This run uses the IHP SG13G2 PDK with a modified .lib file. The gates' delay, capacitance and power values were changed, so the results differ from those of the original IHP SG13G2. The other PDK files (.lef, .gds, wire RC) are unchanged.

==> config.mk <==
export PLATFORM = ihp-sg13g2
export DESIGN_NAME = mem_bus_arbiter
export DESIGN_NICKNAME = d
export VERILOG_FILES = /design/src/rtl/mem_bus_arbiter.sv
export SDC_FILE = /design/constraint.sdc
export NUM_CORES = 1
export LEC_CHECK = 0
export BUFFER_PORTS_ARGS = -buffer_cell sg13g2_buf_2
export CORE_AREA = 18 18 96 99
export DETAILED_ROUTE_END_ITERATION = 10
export DIE_AREA = 0 0 114 117
export LIB_FILES = /design/modified/sg13g2_stdcell_typ_1p20V_25C.lib
export PLACE_DENSITY = 0.73
export SLEW_MARGIN = 20
export SYNTH_ARGS = -nofsm -noshare
export SYNTH_HDL_FRONTEND = slang
export SYNTH_SLANG_ARGS = --single-unit
==> constraint.sdc <==
create_clock -name clk -period 1.8 [get_ports clk]
set_input_delay 0.27 -clock clk [delete_from_list [all_inputs] [get_ports clk]]
set_output_delay 0.27 -clock clk [all_outputs]
set_load 0.02 [all_outputs]
==> src/rtl/mem_bus_arbiter.sv <==
// Two-master round-robin arbiter for the shared 12-bit address / 16-bit data bus.
// Define ARB_KBD_PROTECT_EN to block m1 accesses to the keyboard ports.
module mem_bus_arbiter #(
    parameter int unsigned MAX_BURST = 8,
    parameter logic [11:0] PARK_ADDR = 12'h000
) (
    input  logic        clk,
    input  logic        rst_n,
    input  logic        m0_req,
    input  logic [11:0] m0_addr,
    input  logic [15:0] m0_wdata,
    input  logic        m0_we,
    output logic        m0_gnt,
    input  logic        m1_req,
    input  logic [11:0] m1_addr,
    input  logic [15:0] m1_wdata,
    input  logic        m1_we,
    output logic        m1_gnt,
    output logic        m1_err,
    output logic [15:0] rdata,
    output logic [11:0] bus_addr,
    output logic [15:0] bus_dout,
    output logic        bus_we,
    input  logic [15:0] bus_din
);

    typedef enum logic [1:0] {
        S_IDLE,
        S_OWN0,
        S_OWN1
    } state_t;

    localparam logic [7:0] LP_LAST = 8'(MAX_BURST - 1);

    state_t     r_state;
    logic [7:0] r_cnt;
    logic       r_last;
    logic       r_m0_gnt;
    logic       r_m1_gnt;

    logic       w_lim;
    logic       w_m0_act;
    logic       w_m1_act;
    logic       w_m1_blk;

    assign w_lim = (r_cnt == LP_LAST);

    always_ff @(posedge clk or negedge rst_n) begin
        if (!rst_n) begin
            r_state  <= S_IDLE;
            r_cnt    <= 8'd0;
            r_last   <= 1'b1;
            r_m0_gnt <= 1'b0;
            r_m1_gnt <= 1'b0;
        end else begin
            unique case (r_state)
                S_IDLE: begin
                    r_cnt <= 8'd0;
                    if (m0_req && (!m1_req || r_last)) begin
                        r_state  <= S_OWN0;
                        r_last   <= 1'b0;
                        r_m0_gnt <= 1'b1;
                    end else if (m1_req) begin
                        r_state  <= S_OWN1;
                        r_last   <= 1'b1;
                        r_m1_gnt <= 1'b1;
                    end
                end
                S_OWN0: begin
                    if (!m0_req || (m1_req && w_lim)) begin
                        r_cnt    <= 8'd0;
                        r_m0_gnt <= 1'b0;
                        if (m1_req) begin
                            r_state  <= S_OWN1;
                            r_last   <= 1'b1;
                            r_m1_gnt <= 1'b1;
                        end else begin
                            r_state <= S_IDLE;
                        end
                    end else if (!w_lim) begin
                        r_cnt <= r_cnt + 8'd1;
                    end
                end
                S_OWN1: begin
                    if (!m1_req || (m0_req && w_lim)) begin
                        r_cnt    <= 8'd0;
                        r_m1_gnt <= 1'b0;
                        if (m0_req) begin
                            r_state  <= S_OWN0;
                            r_last   <= 1'b0;
                            r_m0_gnt <= 1'b1;
                        end else begin
                            r_state <= S_IDLE;
                        end
                    end else if (!w_lim) begin
                        r_cnt <= r_cnt + 8'd1;
                    end
                end
                default: begin
                    r_state  <= S_IDLE;
                    r_cnt    <= 8'd0;
                    r_m0_gnt <= 1'b0;
                    r_m1_gnt <= 1'b0;
                end
            endcase
        end
    end

`ifdef ARB_KBD_PROTECT_EN
    // m1 must not consume keyboard acknowledges
    assign w_m1_blk = r_m1_gnt && m1_req &&
                      ((m1_addr == 12'h900) || (m1_addr == 12'h901));
`else
    assign w_m1_blk = 1'b0;
`endif

    assign w_m0_act = r_m0_gnt && m0_req;
    assign w_m1_act = r_m1_gnt && m1_req && !w_m1_blk;

    always_comb begin
        bus_addr = PARK_ADDR;
        bus_dout = 16'h0000;
        bus_we   = 1'b0;
        if (w_m0_act) begin
            bus_addr = m0_addr;
            bus_dout = m0_wdata;
            bus_we   = m0_we;
        end else if (w_m1_act) begin
            bus_addr = m1_addr;
            bus_dout = m1_wdata;
            bus_we   = m1_we;
        end
    end

    assign rdata  = w_m1_blk ? 16'hF345 : bus_din;
    assign m1_err = w_m1_blk;
    assign m0_gnt = r_m0_gnt;
    assign m1_gnt = r_m1_gnt;

endmodule

==> ihp-sg13g2_excerpts/config.mk <==
# Some lines of ihp-sg13g2/config.mk
# The design's config.mk overrides what is set with ?=.
export DONT_USE_CELLS += \
sg13g2_lgcp_1 \
sg13g2_sighold \
sg13g2_slgcp_1 \
sg13g2_dfrbp_2
export IO_PLACER_V ?= Metal2
export IO_PLACER_H ?= Metal3
export CORE_MARGIN ?= 17.5
export PLACE_DENSITY ?= 0.65
export MIN_ROUTING_LAYER    ?= Metal2
export MAX_ROUTING_LAYER    ?= Metal5
==> ihp-sg13g2_excerpts/tech.lef <==
# Some lines of ihp-sg13g2/lef/sg13g2_tech.lef
LAYER Metal1
  TYPE ROUTING ;
  DIRECTION HORIZONTAL ;
  PITCH 0.42 ;
  WIDTH 0.16 ;
END Metal1
LAYER Metal2
  TYPE ROUTING ;
  DIRECTION VERTICAL ;
  PITCH 0.48 ;
  WIDTH 0.20 ;
END Metal2
LAYER Metal3
  TYPE ROUTING ;
  DIRECTION HORIZONTAL ;
  PITCH 0.42 ;
  WIDTH 0.20 ;
END Metal3
LAYER Metal4
  TYPE ROUTING ;
  DIRECTION VERTICAL ;
  PITCH 0.48 ;
  WIDTH 0.20 ;
END Metal4
LAYER Metal5
  TYPE ROUTING ;
  DIRECTION HORIZONTAL ;
  PITCH 0.42 ;
  WIDTH 0.20 ;
END Metal5
# Some lines of ihp-sg13g2/lef/sg13g2_stdcell.lef
SITE CoreSite
  CLASS CORE ;
  SIZE 0.48 BY 3.78 ;
END CoreSite
==> ihp-sg13g2_excerpts/setRC.tcl <==
# Some lines of ihp-sg13g2/setRC.tcl
# kohm/um and pF/um, for estimates until the routed wires are extracted.
set_layer_rc -layer Metal2 -resistance 2.53519E-03 -capacitance 1.69121E-04
set_layer_rc -layer Metal3 -resistance 1.54329E-03 -capacitance 1.82832E-04
set_layer_rc -layer Metal4 -resistance 6.31424E-04 -capacitance 1.66454E-04
set_layer_rc -layer Metal5 -resistance 6.84051E-04 -capacitance 8.57431E-05
set_wire_rc -signal -resistance 2.07259E-03 -capacitance 1.73072E-04
set_wire_rc -clock -resistance 2.48603E-03 -capacitance 1.44812E-04
==> ihp-sg13g2_excerpts/modified/cells.lib <==
/* Modified .lib (not the original IHP SG13G2 values) */
/* Excerpt of the modified library that the flow read. Cells: for some kinds of gate, the type with
   the most total area after synthesis of run 1. It also covers part of the worst setup path after
   synthesis of run 1. Delay tables are given for some arcs of that path, cut to the rows and
   columns near its slews and loads. Where several tables fit an arc's edges, the slowest sets its
   delay; tables that set no delay on this path are left out. The other tables are samples, cut to
   their first index points. Other cells, attributes and tables are omitted. */
/* /design/modified/sg13g2_stdcell_typ_1p20V_25C.lib (modified) */
library (sg13g2_stdcell_typ_1p20V_25C) {
  delay_model : table_lookup;
  capacitive_load_unit (1,pf);
  leakage_power_unit : "1pW";
  time_unit : "1ns";
  voltage_unit : "1V";
  nom_voltage : 1.2;
  power_lut_template (POWER_7x7ds1) {
    variable_1 : input_transition_time;
    variable_2 : total_output_net_capacitance;
  }
  lu_table_template (TIMING_DELAY_7x7ds1) {
    variable_1 : input_net_transition;
    variable_2 : total_output_net_capacitance;
  }
  power_lut_template (passive_POWER_7x1ds1) {
    variable_1 : input_transition_time;
  }
  cell (sg13g2_a22oi_1) {
    area : 10.8486;
    cell_leakage_power : 136.088;
    pin (Y) {
      direction : "output";
      function : "!((A1*A2)+(B1*B2))";
      timing () {
        related_pin : "B1";
        timing_sense : negative_unate;
        timing_type : combinational;
        when : "(A1 * !A2)";
        cell_fall (TIMING_DELAY_7x7ds1) {
          index_1 ("0.0186, 0.0966, 0.174");
          index_2 ("0.001, 0.0234");
          values ( \
            "0.0428256, 0.14445", \
            "0.0709306, 0.185055", \
            "0.0880171, 0.219478" \
          );
        }
      }
      internal_power () {
        related_pin : "B2";
        rise_power (POWER_7x7ds1) {
          index_1 ("0.0186, 0.0966, 0.174");
          index_2 ("0.001, 0.0234, 0.039");
          values ( \
            "0.00309867, 0.00339127, 0.00337714", \
            "0.00278157, 0.0031205, 0.00319285", \
            "0.00284432, 0.00309726, 0.00308704" \
          );
        }
      }
    }
    pin (A1) {
      direction : "input";
      capacitance : 0.00313465;
    }
    pin (A2) {
      direction : "input";
      capacitance : 0.00312665;
    }
    pin (B1) {
      direction : "input";
      capacitance : 0.00306825;
    }
    pin (B2) {
      direction : "input";
      capacitance : 0.00304554;
    }
  }
  cell (sg13g2_and2_1) {
    area : 9.072;
    cell_leakage_power : 119.721;
    pin (X) {
      direction : "output";
      function : "(A*B)";
      timing () {
        related_pin : "B";
        timing_sense : positive_unate;
        timing_type : combinational;
        cell_fall (TIMING_DELAY_7x7ds1) {
          index_1 ("0.0186, 0.0966, 0.174");
          index_2 ("0.001, 0.0234");
          values ( \
            "0.0903239, 0.173409", \
            "0.143128, 0.227875", \
            "0.177667, 0.264396" \
          );
        }
      }
    }
    pin (A) {
      direction : "input";
      capacitance : 0.00305107;
    }
    pin (B) {
      direction : "input";
      capacitance : 0.00304334;
    }
  }
  cell (sg13g2_buf_1) {
    area : 7.2576;
    cell_leakage_power : 124.658;
    pin (X) {
      direction : "output";
      function : "A";
      timing () {
        related_pin : "A";
        timing_sense : positive_unate;
        timing_type : combinational;
        cell_rise (TIMING_DELAY_7x7ds1) {
          index_1 ("0.0186, 0.0966, 0.174");
          index_2 ("0.001, 0.0234, 0.039, 0.0648");
          values ( \
            "0.054671, 0.126847, 0.17478, 0.253901", \
            "0.0912717, 0.164151, 0.212163, 0.291159", \
            "0.114167, 0.187857, 0.235777, 0.314907" \
          );
        }
      }
    }
    pin (A) {
      direction : "input";
      capacitance : 0.00303294;
    }
  }
  cell (sg13g2_buf_2) {
    area : 9.072;
    pin (X) {
      direction : "output";
      function : "A";
      timing () {
        related_pin : "A";
        timing_sense : positive_unate;
        timing_type : combinational;
        cell_rise (TIMING_DELAY_7x7ds1) {
          index_1 ("0.0966, 0.174");
          index_2 ("0.001, 0.0468, 0.078");
          values ( \
            "0.102859, 0.181195, 0.229284", \
            "0.129506, 0.209472, 0.257634" \
          );
        }
      }
    }
    pin (A) {
      direction : "input";
      capacitance : 0.00350981;
    }
  }
  cell (sg13g2_dfrbpq_1) {
    area : 48.9888;
    cell_leakage_power : 587.093;
    pin (Q) {
      direction : "output";
      function : "IQ";
      timing () {
        related_pin : "CLK";
        timing_sense : non_unate;
        timing_type : rising_edge;
        cell_fall (TIMING_DELAY_7x7ds1) {
          index_1 ("0.0186, 0.0966");
          index_2 ("0.001, 0.0234, 0.039");
          values ( \
            "0.214456, 0.290674, 0.338786", \
            "0.266733, 0.343126, 0.391428" \
          );
        }
      }
    }
    pin (CLK) {
      direction : "input";
      capacitance : 0.00379446;
      internal_power () {
        rise_power (passive_POWER_7x1ds1) {
          index_1 ("0.0186, 0.0966, 0.174");
          values ( \
            "0.0101631, 0.00980766, 0.00983195" \
          );
        }
      }
    }
    pin (D) {
      direction : "input";
      capacitance : 0.00194488;
    }
    pin (RESET_B) {
      direction : "input";
      capacitance : 0.00696872;
    }
    ff (IQ,IQN) {
      clear : "RESET_B'";
      clocked_on : "CLK";
      next_state : "D";
    }
  }
  cell (sg13g2_inv_1) {
    area : 5.4432;
    cell_leakage_power : 62.3732;
    pin (Y) {
      direction : "output";
      function : "!(A)";
      timing () {
        related_pin : "A";
        timing_sense : negative_unate;
        timing_type : combinational;
        cell_rise (TIMING_DELAY_7x7ds1) {
          index_1 ("0.0186, 0.0966");
          index_2 ("0.001, 0.0234, 0.039");
          values ( \
            "0.0289962, 0.119705, 0.180673", \
            "0.0561651, 0.179604, 0.243002" \
          );
        }
      }
      internal_power () {
        related_pin : "A";
        rise_power (POWER_7x7ds1) {
          index_1 ("0.0186, 0.0966");
          index_2 ("0.001, 0.0234");
          values ( \
            "0.00124506, 0.00160107", \
            "0.00124469, 0.0014029" \
          );
        }
      }
    }
    pin (A) {
      direction : "input";
      capacitance : 0.00321154;
    }
  }
  cell (sg13g2_mux2_1) {
    area : 18.144;
    cell_leakage_power : 246.339;
    pin (X) {
      direction : "output";
      function : "(!S*A0)+(S*A1)";
      timing () {
        related_pin : "A0";
        timing_sense : positive_unate;
        timing_type : combinational;
        cell_rise (TIMING_DELAY_7x7ds1) {
          index_1 ("0.0186, 0.0966");
          index_2 ("0.001, 0.0234, 0.039");
          values ( \
            "0.0762072, 0.144328, 0.187146", \
            "0.110464, 0.178905, 0.221816" \
          );
        }
      }
    }
    pin (A0) {
      direction : "input";
      capacitance : 0.00291958;
    }
    pin (A1) {
      direction : "input";
      capacitance : 0.00302884;
    }
    pin (S) {
      direction : "input";
      capacitance : 0.00530283;
    }
  }
  cell (sg13g2_nand3_1) {
    area : 9.072;
    cell_leakage_power : 79.3382;
    pin (Y) {
      direction : "output";
      function : "!(A*B*C)";
      timing () {
        related_pin : "A";
        timing_sense : negative_unate;
        timing_type : combinational;
        cell_rise (TIMING_DELAY_7x7ds1) {
          index_1 ("0.0186, 0.0966, 0.174");
          index_2 ("0.001, 0.0234");
          values ( \
            "0.0333042, 0.116203", \
            "0.0640825, 0.172078", \
            "0.0793553, 0.21648" \
          );
        }
      }
    }
    pin (A) {
      direction : "input";
      capacitance : 0.00383009;
    }
    pin (B) {
      direction : "input";
      capacitance : 0.00400262;
    }
    pin (C) {
      direction : "input";
      capacitance : 0.0039623;
    }
  }
  cell (sg13g2_nor2_1) {
    area : 7.2576;
    cell_leakage_power : 92.8743;
    pin (Y) {
      direction : "output";
      function : "!(A+B)";
    }
    pin (A) {
      direction : "input";
      capacitance : 0.00392248;
    }
    pin (B) {
      direction : "input";
      capacitance : 0.00376559;
    }
  }
  cell (sg13g2_nor3_1) {
    area : 9.072;
    pin (Y) {
      direction : "output";
      function : "!(A+B+C)";
      timing () {
        related_pin : "C";
        timing_sense : negative_unate;
        timing_type : combinational;
        cell_rise (TIMING_DELAY_7x7ds1) {
          index_1 ("0.0186, 0.0966");
          index_2 ("0.001, 0.0234");
          values ( \
            "0.0527712, 0.245667", \
            "0.0767309, 0.273907" \
          );
        }
      }
    }
    pin (A) {
      direction : "input";
      capacitance : 0.00388416;
    }
    pin (B) {
      direction : "input";
      capacitance : 0.00389872;
    }
    pin (C) {
      direction : "input";
      capacitance : 0.0037394;
    }
  }
  cell (sg13g2_o21ai_1) {
    area : 9.072;
    cell_leakage_power : 68.3856;
    pin (Y) {
      direction : "output";
      function : "!((A1+A2)*B1)";
      timing () {
        related_pin : "A1";
        timing_sense : negative_unate;
        timing_type : combinational;
        cell_rise (TIMING_DELAY_7x7ds1) {
          index_1 ("0.0186, 0.0966, 0.174");
          index_2 ("0.001, 0.0234");
          values ( \
            "0.10962, 0.366748", \
            "0.156371, 0.419892", \
            "0.18677, 0.465375" \
          );
        }
      }
    }
    pin (A1) {
      direction : "input";
      capacitance : 0.00407958;
    }
    pin (A2) {
      direction : "input";
      capacitance : 0.00404213;
    }
    pin (B1) {
      direction : "input";
      capacitance : 0.00388365;
    }
  }
  cell (sg13g2_or4_1) {
    area : 14.5152;
    cell_leakage_power : 67.0189;
    pin (X) {
      direction : "output";
      function : "(A+B+C+D)";
      timing () {
        related_pin : "A";
        timing_sense : positive_unate;
        timing_type : combinational;
        cell_rise (TIMING_DELAY_7x7ds1) {
          index_1 ("0.0186, 0.0966, 0.174");
          index_2 ("0.001, 0.0234");
          values ( \
            "0.071603, 0.145422", \
            "0.117268, 0.190925", \
            "0.148823, 0.223789" \
          );
        }
      }
    }
    pin (A) {
      direction : "input";
      capacitance : 0.00235494;
    }
    pin (B) {
      direction : "input";
      capacitance : 0.00227241;
    }
    pin (C) {
      direction : "input";
      capacitance : 0.00224259;
    }
    pin (D) {
      direction : "input";
      capacitance : 0.00216788;
    }
  }
  cell (sg13g2_tielo) {
    area : 7.2576;
    cell_leakage_power : 57.848;
    pin (L_LO) {
      direction : "output";
      function : "0";
    }
  }
  cell (sg13g2_xor2_1) {
    area : 14.5152;
    cell_leakage_power : 146.005;
    pin (X) {
      direction : "output";
      function : "(A^B)";
      timing () {
        related_pin : "A";
        timing_sense : non_unate;
        timing_type : combinational;
        cell_rise (TIMING_DELAY_7x7ds1) {
          index_1 ("0.0186, 0.0966");
          index_2 ("0.001, 0.0234");
          values ( \
            "0.060488, 0.196387", \
            "0.0899598, 0.23048" \
          );
        }
      }
    }
    pin (A) {
      direction : "input";
      capacitance : 0.00649216;
    }
    pin (B) {
      direction : "input";
      capacitance : 0.00580324;
    }
  }
}
Results with the modified .lib:
## After elaboration in Yosys (flattened, before gate mapping)

Cells that the tools add are included.

| cells by class | value |
|---|---|
| eq/ne operators | 9 |
| mux-type cells | 33 |
| reduce and logical (&&, ||, !) cells | 16 |
| $add $sub $neg | 1 |

Operators with widths:

| operator | number |
|---|---|
| 2-to-1 mux 16 bit | 2 |
| 2-to-1 mux 12 bit | 2 |
| 2-to-1 mux 8 bit | 3 |
| 2-to-1 mux 1 bit | 16 |
| case mux 8 bit (2 select lines) | 1 |
| 2-to-1 mux 2 bit | 5 |
| inequality test 2 bit (second input constant) | 5 |
| case mux 1 bit (3 select lines) | 3 |
| adder 8 x 1 -> 8 bit (second input constant) | 1 |
| equality test 8 x 3 -> 1 bit (second input constant) | 1 |
| AND reduction 4 bit | 2 |
| case mux 2 bit (3 select lines) | 1 |
| AND reduction 3 bit | 2 |
| logical AND 1 bit | 5 |
| logical OR 1 bit | 3 |
| inequality test 3 bit (second input constant) | 1 |
| nonzero test 3 bit | 1 |
| equality test 2 x 1 -> 1 bit (second input constant) | 1 |
| equality test 2 bit (second input constant) | 1 |
| logical NOT 1 bit | 2 |
| logical NOT 2 bit | 1 |

| word-level totals | value |
|---|---|
| bits in registers | 13 |
| output and inout bits | 48 |
| logic and storage cells | 64 |

## Longest topological paths before layout

Gate-level depths: netlist of run 1.

| logic depth | value |
|---|---|
| depth after elaboration | 5 |
| mapped depth | 6 |
| depth with buffers taken out | 4 |

## Least setup slack after synthesis of run 1

OpenSTA, ideal clock, no wires.

| path | value |
|---|---|
| kind | reg2out |
| from | register r_m0_gnt, in the netlist m0_gnt |
| to | output bus_addr[10] |
| slack | 341 ps |
| cell stages (with the launch flop) | 7 |
| arrival time | 1189 ps |
| cells stage by stage | dfrbpq_1 -> and2_1 -> nor3_1 -> buf_2 -> buf_1 -> a22oi_1 -> inv_1 |

| on the way | value |
|---|---|
| word-level cells in the longest chain between the ends | 2 |

RTL lines:

| element | RTL line | text |
|---|---|---|
| from (decl) | 38 | `logic r_m0_gnt;` |
| from (signal assigned) | 53 | `r_m0_gnt <= 1'b0;` |
| from (signal assigned) | 62 | `r_m0_gnt <= 1'b1;` |
| from (signal assigned) | 72 | `r_m0_gnt <= 1'b0;` |
| logical AND 1 bit | 117 | `assign w_m0_act = r_m0_gnt && m0_req;` |
| 2-to-1 mux 12 bit | 124 | `if (w_m0_act) begin` |
| to (decl) | 21 | `output logic [11:0] bus_addr,` |

Every way passes these cells.

## Worst setup path after layout of run 1

| path | value |
|---|---|
| from | register r_m0_gnt, in the netlist m0_gnt |
| to | output bus_dout[8] |

| on the way | value |
|---|---|
| word-level cells in the longest chain between the ends | 2 |

RTL lines:

| element | RTL line | text |
|---|---|---|
| logical AND 1 bit | 117 |  |
| 2-to-1 mux 16 bit | 124 |  |
| to (decl) | 22 | `output logic [15:0] bus_dout,` |

Every way passes these cells.

## The excerpt's cells in the synthesized netlist of run 1

Cells by type:

| cell | number | area (um^2) |
|---|---|---|
| dfrbpq_1 | 13 | 636.9 |
| a22oi_1 | 32 | 347.2 |
| inv_1 | 34 | 185.1 |
| buf_1 | 23 | 166.9 |
| nor2_1 | 14 | 101.6 |
| nand3_1 | 5 | 45.4 |
| xor2_1 | 3 | 43.5 |
| nor3_1 | 4 | 36.3 |
| o21ai_1 | 4 | 36.3 |
| and2_1 | 2 | 18.1 |
| mux2_1 | 1 | 18.1 |
| or4_1 | 1 | 14.5 |
| buf_2 | 1 | 9.1 |
| tielo | 1 | 7.3 |
| other types (15) | 32 | 372.0 |
| total | 170 | 2038.2 |

## Cell delays on the worst setup path before layout of run 1

OpenSTA, ideal clock, no wires.

| launch | value |
|---|---|
| kind | reg2out |
| clock arrival at the launching flip-flop | 0.0000 ns |

Arc by arc:

| cell | arc | edge in and out | input transition (ns) | load capacitance (pF) | arc delay (ns) |
|---|---|---|---|---|---|
| dfrbpq_1 | CLK->Q | rise->fall | 0.0000 | 0.0290 | 0.2953 |
| and2_1 | B->X | fall->fall | 0.1324 | 0.0096 | 0.1921 |
| nor3_1 | C->Y | fall->rise | 0.0631 | 0.0066 | 0.1156 |
| buf_2 | A->X | rise->rise | 0.1217 | 0.0319 | 0.1648 |
| buf_1 | A->X | rise->rise | 0.0850 | 0.0321 | 0.1853 |
| a22oi_1 | B1->Y | rise->fall | 0.1527 | 0.0032 | 0.0955 |
| inv_1 | A->Y | fall->rise | 0.0671 | 0.0200 | 0.1401 |

| at the end point | value |
|---|---|
| arrival time | 1.1887 ns |
| data required time | 1.5300 ns |
| slack | 0.3413 ns |

Results with the modified .lib:
==> flow_summary.ini, run 1 <==
[cells_and_area]
final_common_cell = buf_2
drive_gt1_share_pct = 41.2
seq_area_um2 = 637
diodes = 0
final_nets = 336
num-fill-cells = 384
most-common-layout-cells = buf_2 (101), inv_1 (34), a22oi_1 (32)
final_area_um2 = 2860
syn_to_final_growth_pct = 40.1
multi_input_area_um2 = 1010

[detailed_routing]
drc_errors = 0
ant_nets = 0
vias_per_cell = 5.43
wl_per_cell_um = 24.0
wl_metal3_mm = 3.38
wirelength_mm = 6.16
routed-wl-metal4_um = 46
metal2_length_mm = 2.73
firstDrtPassIters = 4
dr.first_iter.drc_count = 46
vias = 1396

[setup_path]
path_class = reg -> out
cp_data_arrival_time_ns = 1.37
critPathMaxStageDelay_ns = 0.30
critPathMostFrequentCell = buf_2
cp_slowest_cell = dfrbpq_1
critPathLaunch = m0_gnt
path_max_fanout = 8
worstPathRequired_ns = 1.53
crit_family = buffers and inverters
critPathBufInv = 4
cp-start-kind = flip-flop
cp_cell_sequence = and2_1 > nor3_1 > buf_2 > buf_2 > a22oi_1 > inv_1 > buf_2
cp-end-kind = output pin
rr_startpoint = r_cnt[3]

[grt]
overflow = 0
grt_first_pass_wirelength_mm = 8.86
grt_pass1_vias = 1390
grt_max_degree = 9
grtUsageTotal_pct = 5.75
antenna_found_initial = 0

[pwr]
p_leak_nw = 226
ir_worst_vdd_mv = 2.05
finalPower_uw = 985
power_density_nw_per_um2 = 345

[logic_synthesis]
synthFlopType = dfrbpq_1
synth_seq_area_share_pct = 31.2
syn_area_um2 = 2040
synthCells = 170
yosysWarnings = 1
yosysUniqueCellTypes = 29
syn-mean-instance-area_um2 = 12.0
synth_nets = 248
ys_seq_elements = 13

[min_path]
hold_start = m1_req
hp-class = in -> reg

[timing]
setup_viol = 0
fmax_ghz = 0.611
slew-limit-headroom_pct = 87.7
hold_violations = 0
tns_ns = 0
fin_ws_ns = 0.162
whs_ns = 0.324
tightest_slew_ns = 0.309
finalCritPeriodShare_pct = 91.0
slew_viol_final = 0
drv_fanout = 0
period_needed_ns = 1.64
skew_ns = 0.00219

[cts]
clock-sinks = 13
cts_tree = built
root_buffer = buf_4
hold_buffers = 0
clk_latency_ns = 0.20
htree_levels = 1
clk_path_buf_depth = 2
cts_inserted_buffers = 3
clk_pin_slew_ns = 0.06

[floorplanning]
die_h_um = 117
taps = 0
core.rowCount = 21
initial_core_util_pct = 33.0
die_x_um = 114
ios = 126
dieArea_um2 = 13300
core_um2 = 6170

[place]
dpl.hpwl_mm = 5.31
dpl_cell_area_um2 = 2770
place_congestion = 0.465
numPortBuffers = 92
pre_cts_slack_ns = 0.179

[run_status]
status = completed

[run]
timing.max_cap.violations = 0
through the flow:
stage	instances	util, %
finish	257	46.3
global route	257	46.3
CTS	254	45.7
detailed placement	250	44.9
global placement	250	44.9
floorplan	170	-
registers in the layout, indices dropped and copies added (netlist names):
name	flops
r_cnt	8
r_state	2
r_last	1
m0_gnt	1
m1_gnt	1
power by group:
| group | total (mW) | internal, mW | switching (mW) |
|---|---|---|---|
| Combinational | 0.435 | 0.170 | 0.265 |
| Sequential | 0.419 | 0.393 | 0.0252 |
| Clock | 0.132 | 0.0593 | 0.0727 |
timing repair:
item / CTS / global route
resized for setup: 0 / 7
setup buffers: 0 / 3
endpoints found under the setup margin: 0 / 24
per-layer routing:
layer | vias up | GRT usage [%] | part of all wire, %
Metal4 | 0 | 0.139 | 0.75
Metal3 | 17 | 10.8 | 55
Metal2 | 631 | 12.2 | 44
Metal1 | 748 | - | -
Metal5 | - | 0 | 0
cell usage after synthesis (2+ instances only):
library cell  count  share of area (%)
a22oi_1          32                 17
nand3_1           5                2.2
a221oi_1          3                2.1
nand3b_1          3                1.9
a21o_1            2                1.2
o21ai_1           4                1.8
dfrbpq_1         13                 31
nor3_1            4                1.8
nand2b_1          3                1.3
buf_1            23                8.2
inv_1            34                9.1
nor4_1            2                1.1
nand4_1           2                1.1
a21oi_1           5                2.2
nor2_1           14                5.0
and2_1            2               0.89
xnor2_1           2                1.4
nand2_1           2               0.71
xor2_1            3                2.1
nor2b_1           3                1.3
kinds of logic (layout without fill, tap and decap cells):
| family | count (synthesis) | in the layout | synth area share, % |
|---|---|---|---|
| compound gates | 47 | 47 | 25.1 |
| xor+xnor | 5 | 5 | 3.56 |
| buf+inv | 59 | 146 | 18.9 |
| flops | 13 | 13 | 31.2 |
| mux | 1 | 1 | 0.890 |
| other cells | 1 | 1 | 0.356 |
| simple gates | 44 | 44 | 19.9 |
final timing paths:
path,to,slack (ns),cells past startpoint
min in group asynchronous,r_cnt[3],0.36,1
hold / removal,r_state[0],0.32,2
max in group asynchronous,r_cnt[6],1.02,2
setup reg to reg,r_cnt[7],0.43,4
setup / recovery,bus_dout[8],0.16,7
hold reg to reg,r_cnt[2],0.46,2
layout make-up:
cell class / count / share of cell area [%]
flip-flops and latches: 13 / 22.3
multi-input cells: 97 / 35.4
clock buffers: 4 / 1.84
inverters: 34 / 6.48
tie cells: 1 / 0.254
repair buffers: 108 / 33.8
Power figures use the tool's default switching activity.
==> run 2: changes to the inputs <==
GPL_TIMING_DRIVEN = 0   (was unset)
Results with the modified .lib:
==> run 2 against run 1 <==
Compared with the run above:
- worst hold slack worse by 0.0099 ns
- via count up 5.9%
- non-clock buffer count up 40
- total power up 8.9%
- first-iteration DRC count up 74%
- combinational power up 20%
- core utilization up 6.7 points
- final cell count up 16%
- maximum frequency down 3.9%
- die area unchanged
- clock-buffer cell count unchanged
- largest power group unchanged
==> flow_summary.ini, run 2 (synthesis results as in run 1) <==
[floorplanning]
ios = 126
die_h_um = 117
initial_core_util_pct = 33.0
core_um2 = 6170
core.rowCount = 21
taps = 0
dieArea_um2 = 13300
die_x_um = 114

[setup_path]
critPathBufInv = 8
path_max_fanout = 8
cp_cell_sequence = buf_2 > buf_2 > and2_2 > buf_2 > buf_4 > buf_2 > buf_8 > a22oi_1 > inv_1 > buf_2
critPathMaxStageDelay_ns = 0.21
critPathMostFrequentCell = buf_2
cp-end-kind = output pin
worstPathRequired_ns = 1.53
cp-start-kind = primary input
crit_family = buffers and inverters
cp_slowest_cell = and2_2
path_class = in -> out
cp_data_arrival_time_ns = 1.43

[timing]
slew-limit-headroom_pct = 85.6
fmax_ghz = 0.587
slew_viol_final = 0
whs_ns = 0.314
grt_setup_unrepaired = no
drv_fanout = 0
tightest_slew_ns = 0.362
finalCritPeriodShare_pct = 94.7
skew_ns = 0.00776
setup_viol = 0
period_needed_ns = 1.70
hold_violations = 0

[cts]
hold_buffers = 0
htree_levels = 1
clk_path_buf_depth = 2
cts_tree = built
cts_inserted_buffers = 3
clk_pin_slew_ns = 0.06
root_buffer = buf_4
clk_latency_ns = 0.21
clock-sinks = 13

[detailed_routing]
drc_errors = 0
dr.first_iter.drc_count = 80
wirelength_mm = 7.29
ant_nets = 0
wl_per_cell_um = 24.5
vias = 1478
vias_per_cell = 4.98
firstDrtPassIters = 4

[grt]
grtUsagemetal4_pct = 0
grtUsageTotal_pct = 6.89
metal3_usage_pct = 12.4
grt_max_degree = 9
grt_pass1_vias = 1483
overflow = 0
grt_first_pass_wirelength_mm = 10.5
antenna_found_initial = 0
gr-usage-metal2_pct = 15.4
grt.busiest_layer = Metal2

[pwr]
power_density_nw_per_um2 = 328
p_leak_nw = 207
ir_worst_vdd_mv = 2.30

[place]
dpl.hpwl_mm = 6.37
numPortBuffers = 108
place_congestion = 0.505
dpl_cell_area_um2 = 3100

[cells_and_area]
final_nets = 376
top_register = r_cnt
drive_gt1_share_pct = 43.4
largest_reg_flops = 8
most-common-layout-cells = buf_2 (114), inv_1 (33), a22oi_1 (32)
diodes = 0
final_common_cell = buf_2
num-fill-cells = 370
reg_top3 = r_cnt (8), r_state (2)
final_area_um2 = 3270
syn_to_final_growth_pct = 60.5

[min_path]
hp-class = in -> reg

[run_status]
status = completed

[run]
timing.max_cap.violations = 0
-- run 2: path summary, 6_finish.rpt --
kind | cells past startpoint | end | slack (ns) | startpoint
worst max register to register | 4 | r_state[1] | 0.27 | r_cnt[0]
worst min-delay path | 2 | r_state[0] | 0.31 | m1_req
max in group asynchronous | 3 | r_cnt[1] | 0.81 | rst_n
worst max-delay path | 10 | bus_addr[5] | 0.1 | m0_req
worst min register to register | 2 | r_cnt[2] | 0.46 | r_cnt[2]
min in group asynchronous | 2 | m0_gnt | 0.59 | rst_n
-- run 2: per-stage QoR --
step                      utilization (%)  instances  worst slack [ns]  setup TNS, ns  total power, mW
after detailed placement             50.2        289            -0.333          -2.74            0.896
after global routing                 53.0        297           0.00197              0             1.14
after floorplan                         -        170             0.341              0            0.690
after global placement               48.9        278            0.0882              0            0.877
final                                53.0        297            0.0957              0             1.07
after CTS                            52.1        294            0.0203              0             1.06
-- run 2: final cells by class --
cell class              count  area, µm²  area share (%)
repair buffers            123       1150            35.1
multi-input cells          97       1020            31.2
flip-flops and latches     13        639            19.5
plain buffers              25        220            6.71
inverters                  34        187            5.71
clock buffers               4       52.6            1.61
tie cells                   1       7.26           0.222
-- run 2: power breakdown --
group / switching [mW] / internal, mW / total (mW)
combinational: 0.305 / 0.215 / 0.520
sequential: 0.0228 / 0.394 / 0.417
clock: 0.0766 / 0.0594 / 0.136
-- run 2: what timing repair did --
item                                    4_1_cts  5_1_grt
setup buffers                                 1        3
pin swaps                                     1        2
cloned                                        0        0
endpoints found under the setup margin       13       11
resized for setup                            13        6
-- run 2: routing by layer --
metal | wire length (µm) | vias up
Metal2 | 3310 | 628
Metal1 | - | 833
Metal5 | 0 | -
Metal4 | 78 | 0
Metal3 | 3900 | 17
==> run 3: changes to the inputs <==
PLACE_DENSITY = 0.71   (was 0.73)
REMOVE_ABC_BUFFERS = 1   (was unset)
Results with the modified .lib:
==> run 3 against run 2 <==
Compared with the run above:
- critical path depth increased by 1
- wire length shrank 8.8%
- first-iteration DRC count is 1.3% higher
- sequential cell count unchanged
- global-route usage down 0.58 points
- core utilization decreased by 5.3 points
- register-to-register slack gained 0.02 ns
- maximum frequency down 1.3%
- clock-buffer cell count unchanged
==> flow_summary.ini, run 3 (synthesis results as in run 1) <==
[run_status]
status = completed

[cells_and_area]
final_common_cell = buf_2
final_nets = 339
drive_gt1_share_pct = 42.7
syn_to_final_growth_pct = 44.6
fin_cells = 260
diodes = 0
most-common-layout-cells = buf_2 (98), inv_1 (34), a22oi_1 (32)
final_area_um2 = 2950
reg_top3 = r_cnt (8), r_state (2)
top_register = r_cnt
largest_reg_flops = 8
fin_util_pct = 47.8

[detailed_routing]
metal2_length_mm = 2.79
drc_errors = 0
vias_per_cell = 5.66
dr.first_iter.drc_count = 81
vias = 1471
wl_metal3_mm = 3.82
firstDrtPassIters = 4
wl_per_cell_um = 25.6
wirelength_mm = 6.65
ant_nets = 0
routed-wl-metal4_um = 36

[setup_path]
path_class = in -> out
cp_cell_sequence = buf_2 > buf_2 > and2_2 > buf_8 > nor3_2 > buf_2 > buf_4 > buf_8 > a22oi_1 > inv_1 > buf_2
worstPathRequired_ns = 1.53
cp_slowest_cell = and2_2
cp_data_arrival_time_ns = 1.46
cp-end-kind = output pin
critPathMostFrequentCell = buf_2
path_max_fanout = 8
critPathMaxStageDelay_ns = 0.22
cp-start-kind = primary input

[timing]
setup_viol = 0
fin_ws_ns = 0.0730
drv_fanout = 0
fmax_ghz = 0.579
skew_ns = 0.00287
period_needed_ns = 1.73
tightest_slew_ns = 0.355
slew_viol_final = 0
grt_setup_unrepaired = yes
finalCritPeriodShare_pct = 95.9
slew-limit-headroom_pct = 85.8
hold_violations = 0

[floorplanning]
ios = 126
taps = 0
die_h_um = 117
initial_core_util_pct = 33.0
die_x_um = 114
core_um2 = 6170
dieArea_um2 = 13300
core.rowCount = 21

[run]
timing.max_cap.violations = 0

[cts]
clock-sinks = 13
clk_latency_ns = 0.21
hold_buffers = 0
cts_inserted_buffers = 3
root_buffer = buf_4
clk_pin_slew_ns = 0.06
htree_levels = 1
clk_path_buf_depth = 2
cts_tree = built

[place]
place_inst = 253
numPortBuffers = 92
pre_cts_slack_ns = -0.407
place_congestion = 0.475
dpl.hpwl_mm = 5.70
dpl_cell_area_um2 = 2790

[grt]
grtUsageTotal_pct = 6.30
grt_pass1_vias = 1462
overflow = 0
grt_max_degree = 9
grt_first_pass_wirelength_mm = 9.53
antenna_found_initial = 0

[pwr]
power_density_nw_per_um2 = 349
finalPower_mw = 1.03
ir_worst_vdd_mv = 1.64
p_leak_nw = 225

[min_path]
hp-class = in -> reg
run 3: metal layers:
metal   part of all wire [%]  up-vias  track usage, %
Metal1                     -      759               -
Metal2                    42      698            12.6
Metal3                    57       14            12.5
Metal4                  0.54        0               0
Metal5                     0        -               0
run 3: through the flow:
step	TNS (ns)	hold slack, ns
final	0	0.354
after global routing	-0.131	0.358
after CTS	0	0.348
after detailed placement	-7.23	0.448
after global placement	-39.42	0.436
after floorplan	-18.59	0.378
run 3: area by class of cell:
type	instances	area, µm²
multi-input combinational	97	1020
fill	374	3220
sequential	13	639
tie	1	7.26
inverter	34	185
clock buffer	4	52.6
timing repair buffer	111	1050
run 3: repair_timing:
action,CTS,global route
setup buffers,3,1
pin swaps,0,0
resized for setup,13,6
endpoints found under the setup margin,27,16
run 3: report_power, final:
group          internal [mW]  total (mW)  switching, mW
sequential             0.394       0.417         0.0221
combinational          0.192       0.476          0.283
clock                 0.0593       0.136         0.0766
run 3: critical path, delay by kind of cell:
| kind | cells | cell delay (ns) |
|---|---|---|
| compound gates | 1 | 0.10 |
| buf+inv | 8 | 0.83 |
| simple gates | 2 | 0.25 |
run 3: worst paths after layout:
kind	start	end	slack, ns	depth (start not counted)
setup / recovery	m0_req	bus_addr[11]	0.07	11
hold / removal	m1_req	r_state[0]	0.35	2
setup reg to reg	r_cnt[0]	r_state[0]	0.29	4
hold reg to reg	r_cnt[2]	r_cnt[2]	0.47	2
max in group asynchronous	rst_n	m0_gnt	1.10	2
min in group asynchronous	rst_n	r_cnt[7]	0.54	2
